$ cat src/rtl/alu_seq_pkg.sv
// ---------------------------------------------------------------------------
// alu_seq_pkg
// Shared definitions for the vector ALU sequencer, the decode stage and the
// ALU itself: opcode encodings, default vector/lane geometry and the
// sequencer state enumeration.
//
// Optional feature macro: ALU_SEQ_RESULT_REG_EN (adds the S_WAIT state).
// ---------------------------------------------------------------------------
package alu_seq_pkg;

  localparam int DEF_VEC_W  = 256;
  localparam int DEF_LANE_W = 16;
  localparam int N_LANES    = 16;

  localparam logic [3:0] OP_VADD = 4'b0000;
  localparam logic [3:0] OP_VDOT = 4'b0001;
  localparam logic [3:0] OP_SMUL = 4'b0010;
  localparam logic [3:0] OP_SST  = 4'b0011;
  localparam logic [3:0] OP_VLD  = 4'b0100;
  localparam logic [3:0] OP_VST  = 4'b0101;
  localparam logic [3:0] OP_SLL  = 4'b0110;
  localparam logic [3:0] OP_SLH  = 4'b0111;
  localparam logic [3:0] OP_J    = 4'b1000;
  localparam logic [3:0] OP_NOP  = 4'b1111;

`ifdef ALU_SEQ_RESULT_REG_EN
  typedef enum logic [2:0] {
    S_IDLE   = 3'd0,
    S_EXEC   = 3'd1,
    S_REDUCE = 3'd2,
    S_RESP   = 3'd3,
    S_WAIT   = 3'd4
  } state_t;
`else
  typedef enum logic [2:0] {
    S_IDLE   = 3'd0,
    S_EXEC   = 3'd1,
    S_REDUCE = 3'd2,
    S_RESP   = 3'd3
  } state_t;
`endif

endpackage

$ cat src/rtl/alu_seq.sv
// ---------------------------------------------------------------------------
// alu_seq
// Multi-cycle sequencer owning the shared vector ALU. Accepts one
// instruction at a time, runs one ALU pass for ordinary ops, or a lane-wise
// multiply plus a four-pass halving tree reduction for VDOT, then holds the
// result until the consumer takes it.
//
// Ports
//   clk, rst                 clock, synchronous active-high reset
//   req_valid/req_ready      instruction handshake from decode
//   req_opcode, req_op1/2    instruction code and vector operands
//   alu_opcode, alu_op1/2    drive to the external ALU (NOP/0 when idle)
//   alu_result               combinational ALU result
//   resp_valid/resp_ready    result handshake to writeback
//   resp_result              final result, stable while resp_valid
//   busy                     high whenever not in S_IDLE
//
// Optional feature macro: ALU_SEQ_RESULT_REG_EN
//   When defined, alu_result is registered and every ALU pass is followed by
//   a S_WAIT cycle with the ALU drive held; the accumulator updates at the
//   end of S_WAIT.
// ---------------------------------------------------------------------------
module alu_seq
  import alu_seq_pkg::*;
#(
  parameter int VEC_W  = DEF_VEC_W,
  parameter int LANE_W = DEF_LANE_W
) (
  input  logic             clk,
  input  logic             rst,
  input  logic             req_valid,
  output logic             req_ready,
  input  logic [3:0]       req_opcode,
  input  logic [VEC_W-1:0] req_op1,
  input  logic [VEC_W-1:0] req_op2,
  output logic [3:0]       alu_opcode,
  output logic [VEC_W-1:0] alu_op1,
  output logic [VEC_W-1:0] alu_op2,
  input  logic [VEC_W-1:0] alu_result,
  output logic             resp_valid,
  input  logic             resp_ready,
  output logic [VEC_W-1:0] resp_result,
  output logic             busy
);

  localparam int SH_W = $clog2(VEC_W);

  state_t             r_state;
  state_t             w_state_nx;
  logic [3:0]         r_opc;
  logic [VEC_W-1:0]   r_op1;
  logic [VEC_W-1:0]   r_op2;
  logic [VEC_W-1:0]   r_acc;
  logic [1:0]         r_k;
  logic [VEC_W-1:0]   r_resp_result;

  logic [SH_W-1:0]    w_shamt;
  logic [VEC_W-1:0]   w_red_op2;
  logic               w_pass_done;   // accumulator captures this cycle
  logic               w_pass_red;    // the completing pass is a reduction
  logic [VEC_W-1:0]   w_cap_val;
  logic               w_resp_load;

`ifdef ALU_SEQ_RESULT_REG_EN
  logic [VEC_W-1:0]   r_alu_res;
  logic               r_wait_red;    // S_WAIT follows a reduction pass

  assign w_pass_done = (r_state == S_WAIT);
  assign w_pass_red  = r_wait_red;
  assign w_cap_val   = r_alu_res;
`else
  assign w_pass_done = (r_state == S_EXEC) || (r_state == S_REDUCE);
  assign w_pass_red  = (r_state == S_REDUCE);
  assign w_cap_val   = alu_result;
`endif

  // Reduction pass k folds the upper half of the still-live span onto the
  // lower half: shift by VEC_W/2, VEC_W/4, ... with zero fill.
  assign w_shamt     = SH_W'(VEC_W / 2) >> r_k;
  assign w_red_op2   = r_acc >> w_shamt;

  // The result register is loaded on the same edge the FSM enters S_RESP.
  assign w_resp_load = w_pass_done && (w_state_nx == S_RESP);

  assign req_ready   = (r_state == S_IDLE);
  assign busy        = (r_state != S_IDLE);
  assign resp_valid  = (r_state == S_RESP);
  assign resp_result = r_resp_result;

  // FSM state register.
  always_ff @(posedge clk) begin
    if (rst) begin
      r_state <= S_IDLE;
    end else begin
      r_state <= w_state_nx;
    end
  end

  // FSM next-state logic.
  always_comb begin
    w_state_nx = r_state;
    case (r_state)
      S_IDLE: begin
        if (req_valid) w_state_nx = S_EXEC;
        else           w_state_nx = S_IDLE;
      end
      S_EXEC: begin
`ifdef ALU_SEQ_RESULT_REG_EN
        w_state_nx = S_WAIT;
`else
        if (r_opc == OP_VDOT) w_state_nx = S_REDUCE;
        else                  w_state_nx = S_RESP;
`endif
      end
      S_REDUCE: begin
`ifdef ALU_SEQ_RESULT_REG_EN
        w_state_nx = S_WAIT;
`else
        if (r_k == 2'd3) w_state_nx = S_RESP;
        else             w_state_nx = S_REDUCE;
`endif
      end
`ifdef ALU_SEQ_RESULT_REG_EN
      S_WAIT: begin
        if (r_wait_red) begin
          if (r_k == 2'd3) w_state_nx = S_RESP;
          else             w_state_nx = S_REDUCE;
        end else begin
          if (r_opc == OP_VDOT) w_state_nx = S_REDUCE;
          else                  w_state_nx = S_RESP;
        end
      end
`endif
      S_RESP: begin
        if (resp_ready) w_state_nx = S_IDLE;
        else            w_state_nx = S_RESP;
      end
      default: w_state_nx = S_IDLE;
    endcase
  end

  // ALU operand/opcode drive; NOP with zero operands outside active passes.
  always_comb begin
    alu_opcode = OP_NOP;
    alu_op1    = {VEC_W{1'b0}};
    alu_op2    = {VEC_W{1'b0}};
    case (r_state)
      S_EXEC: begin
        alu_opcode = r_opc;
        alu_op1    = r_op1;
        alu_op2    = r_op2;
      end
      S_REDUCE: begin
        alu_opcode = OP_VADD;
        alu_op1    = r_acc;
        alu_op2    = w_red_op2;
      end
`ifdef ALU_SEQ_RESULT_REG_EN
      // Hold the drive of the pass being waited on; r_acc and r_k are
      // unchanged until the end of S_WAIT so recomputing is equivalent.
      S_WAIT: begin
        if (r_wait_red) begin
          alu_opcode = OP_VADD;
          alu_op1    = r_acc;
          alu_op2    = w_red_op2;
        end else begin
          alu_opcode = r_opc;
          alu_op1    = r_op1;
          alu_op2    = r_op2;
        end
      end
`endif
      default: begin
        alu_opcode = OP_NOP;
        alu_op1    = {VEC_W{1'b0}};
        alu_op2    = {VEC_W{1'b0}};
      end
    endcase
  end

  // Instruction latch, accumulator, pass counter and result register.
  always_ff @(posedge clk) begin
    if (rst) begin
      r_opc         <= OP_NOP;
      r_op1         <= {VEC_W{1'b0}};
      r_op2         <= {VEC_W{1'b0}};
      r_acc         <= {VEC_W{1'b0}};
      r_k           <= 2'd0;
      r_resp_result <= {VEC_W{1'b0}};
    end else begin
      if ((r_state == S_IDLE) && req_valid) begin
        r_opc <= req_opcode;
        r_op1 <= req_op1;
        r_op2 <= req_op2;
      end
      if (w_pass_done) begin
        r_acc <= w_cap_val;
        // The EXEC pass arms the counter; each reduction pass advances it.
        if (w_pass_red) r_k <= r_k + 2'd1;
        else            r_k <= 2'd0;
      end
      if (w_resp_load) begin
        // VDOT: the dot product sits in lane 0; upper lanes hold partials.
        if (r_opc == OP_VDOT) begin
          r_resp_result <= {{(VEC_W-LANE_W){1'b0}}, w_cap_val[LANE_W-1:0]};
        end else begin
          r_resp_result <= w_cap_val;
        end
      end
    end
  end

`ifdef ALU_SEQ_RESULT_REG_EN
  // Registered ALU result and the pass-kind tag for S_WAIT.
  always_ff @(posedge clk) begin
    if (rst) begin
      r_alu_res  <= {VEC_W{1'b0}};
      r_wait_red <= 1'b0;
    end else begin
      r_alu_res <= alu_result;
      if (r_state == S_EXEC)        r_wait_red <= 1'b0;
      else if (r_state == S_REDUCE) r_wait_red <= 1'b1;
      else                          r_wait_red <= r_wait_red;
    end
  end
`endif

endmodule

$ cat config.mk
export PLATFORM = asap7
export DESIGN_NAME = alu_seq
export DESIGN_NICKNAME = d
export VERILOG_FILES = /design/src/rtl/alu_seq_pkg.sv /design/src/rtl/alu_seq.sv
export SDC_FILE = /design/constraint.sdc
export NUM_CORES = 2
export LEC_CHECK = 0
export ABC_AREA = 1
export ABC_CLOCK_PERIOD_IN_PS = 610
export BUFFER_PORTS_ARGS = -buffer_cell BUFx2_ASAP7_75t_R
export CAP_MARGIN = 10
export CORE_UTILIZATION = 30
export CORNER = BC
export DETAILED_ROUTE_END_ITERATION = 16
export GPL_TIMING_DRIVEN = 0
export HOLD_SLACK_MARGIN = 6.0
export SLEW_MARGIN = 20
export SYNTH_ARGS = -nofsm -noshare
export SYNTH_HDL_FRONTEND = slang
export SYNTH_SLANG_ARGS = --single-unit
$ cat constraint.sdc
# times in ps, capacitances in fF
create_clock -name clk -period 610 [get_ports clk]
set_input_delay 61 -clock clk [delete_from_list [all_inputs] [get_ports clk]]
set_output_delay 61 -clock clk [all_outputs]
set_load 0.5 [all_outputs]
==> reports/qor.yml <==
nets: 11200
start_util_pct: 30.2
cts_max_level: 2
cap_violations: 0
power.density_mw_per_mm2: 8450
fin_util_pct: 41.1
synthSimpleGateAreaFrac_pct: 14.8
crit_buf_inv: 2
p_leak_nw: 727
fin_cells: 11100
ys_warn_count: 1
ys.flop_type: "DFFHQNx1"
synth_top_area_share_pct: 35.9
clk_pin_slew_ps: 15
synthTopCellsByArea: "DFFHQNx1 (36%), OA21x2 (17%), OAI21x1 (7.3%)"
ys_seq_elements: 1032
start_kind: "flip-flop"
core.rowCount: 195
dpl_cell_area_um2: 969
wl_per_cell_um: 4.71
rsz0062_at_grt: "no"
crit_slowest_cell: "NOR2x1"
routed_wl_mm: 52.2
final_cell_area_mm2: 0.00114
grt_max_degree: 24
die-area_mm2: 0.00301
via_count: 89600
cp.required_ps: 549
chipWidth_um: 54.9
avgViaCountPerCell: 8.09
irDropWorstVdd_mv: 5.32
diodes: 0
syn_avg_cell_area_um2: 0.121
routabilityCongestion: 0.727
synth_fa_ha_area_share_pct: 0
cts_root_buffer: "BUFx16f"
die_h_um: 54.9
setup_viol: 0
tritoncts: "done"
crit_path_frequent_cell: "BUFx2"
drc_errors: 0
insertion_delay_ps: 84
fin_skew_ps: 10.5
end_kind: "output pin"
top_level_ports: 1551
cts_sinks: 1032
dr_wl_m4_mm: 9.11
firstDrtPassIters: 4
worst-path-max-fanout: 10
yosys.area_share.xor_xnor_pct: 0
crit_family: "simple AND/OR/NAND/NOR gates"
synth_comb_area_leader: "compound AO/OA/AOI/OAI gates"
yosysMostFrequentCell: "OA21x2"
drt_iter0_markers: 1390
hpwl_mm: 43.5
worst_slack_ps: 166
postCtsResizedCells: 0
max_freq_mhz: 2250
syn_to_final_growth_pct: 36.3
fin_tns_setup_ps: 0
grt-ovfl-total: 0
dpl_worst_slack_ps: 271
cp_cell_sequence: "NAND2x2 > NOR2x1 > BUFx2 > AO22x1 > BUFx2"
drv_slew: 0
ant_nets: 0
syn_inst: 6912
synth-async-reset-ratio_pct: 0
syn_area_um2: 839
status: "completed"
synth_largest_area_cell: "DFFHQNx1"
post-route-period-util_pct: 72.8
synth_nets: 7688
synth_common_cells: "OA21x2 (1414), INVx1 (1126), DFFHQNx1 (1032)"
synth_compound_area_share_pct: 37.6
track_usage_pct: 19.8
place_inst: 9048
core_mm2: 0.00278
ys_seq_area_share_pct: 35.9
grt_pass1_vias: 74500
hold_viol_final: 0
portBuffers: 1549
hp-class: "input port to flip-flop"
relSlewSlack_pct: 58.2
period_minus_slack_ps: 444
grt_pass1_wl_mm: 65.4
whs_ps: 11.5
power_mw: 9.67
tightest_slew_ps: 134
ys_types: 36
cts_buffer_depth: 3
drive_above_1_share_pct: 57.3
slowest_delay_ps: 67
worstSetupPathType: "flip-flop to output pin"
cts_made_buffers: 60
wirelength_m2_mm: 16.3
dr_wl_m3_mm: 22.6
worstPathArrival_ps: 383
[cell usage in the layout, fill, tap and decap left out, types with 5 or more instances in the layout]
cell	Yosys	layout
AOI21x1	204	204
AO21x1	165	165
BUFx2	507	3987
BUFx6f	30	30
BUFx5	8	8
BUFx12f	14	14
NOR2x2	113	113
AOI211x1	20	20
OA211x2	18	18
DFFHQNx1	1032	1032
OAI22x1	36	36
INVx5	0	5
BUFx24	0	60
BUFx3	22	22
AND2x2	277	277
AO22x1	331	331
BUFx12	0	10
AOI22x1	91	91
AND3x1	71	71
AO32x1	16	16
OR4x1	6	6
INVx3	1	7
OAI21x1	522	522
NAND3x1	16	16
OA21x2	1414	1414
INVx1	1126	1126
BUFx16f	0	5
BUFx4f	11	21
NAND2x1	300	300
NOR2x1	527	527
AOI221x1	8	8
[cell type report]
class,instances,area [um^2]
multi-input cells,4155,439
flip-flops and latches,1032,301
repair buffers,3472,253
well taps,587,17.1
clock buffers,93,31.9
plain buffers,594,49.4
inverters,1131,49.6
clock inverters,19,2.84
fillers,14200,1640
[worst register-to-register path, stage by stage (launching register included)]
cell,delay [ps]
DFFHQNx1,58
INVx3,17
NOR2x2,20
NAND2x1,22
NAND2x2,20
OAI21x1,10
BUFx6f,23
BUFx12f,25
BUFx12f,76
OAI21x1,25
NOR2x2,12
[path summary, 6_finish.rpt]
check        slack (ps)  depth (start not counted)                       endpoint                   startpoint
max                 166                          5                   alu_op2[192]        r_state[0]$_SDFF_PP0_
min                  11                          4    resp_result[4]$_SDFFE_PP0P_                alu_result[4]
max reg2reg         303                         10  resp_result[110]$_SDFFE_PP0P_        r_state[0]$_SDFF_PP0_
min reg2reg          47                          2    resp_result[5]$_SDFFE_PP0P_  resp_result[5]$_SDFFE_PP0P_
[cells by family after synthesis]
kind of cell | Yosys count
compound gates | 2832
flops | 1032
buf+inv | 1725
simple gates | 1323
[report_power, final]
part | internal [mW] | switching [mW] | leakage [nW]
clock network | 1.59 | 1.06 | 34.2
logic | 1.62 | 2.01 | 526
registers | 3.13 | 0.254 | 167
[metal layers]
layer	vias up	GRT usage [%]	part of all wire, %
M7	-	0	0.0077
M5	156	9.07	7.6
M4	1965	12.9	17
M6	32	0.162	0.36
M2	48500	39.0	31
M1	29600	-	-
M3	9355	36.8	43
[state kept, by name, indices dropped and copies added (netlist names)]
name and count:
r_k 2, r_state 2, r_opc 4, r_acc 256, r_op2 256, resp_result 256, r_op1 256
[what timing repair did]
action	CTS	global route
hold endpoints to repair	1023	84
setup buffers	0	0
hold buffers	1833	90
No activity file was read; power rests on OpenSTA's default activity.
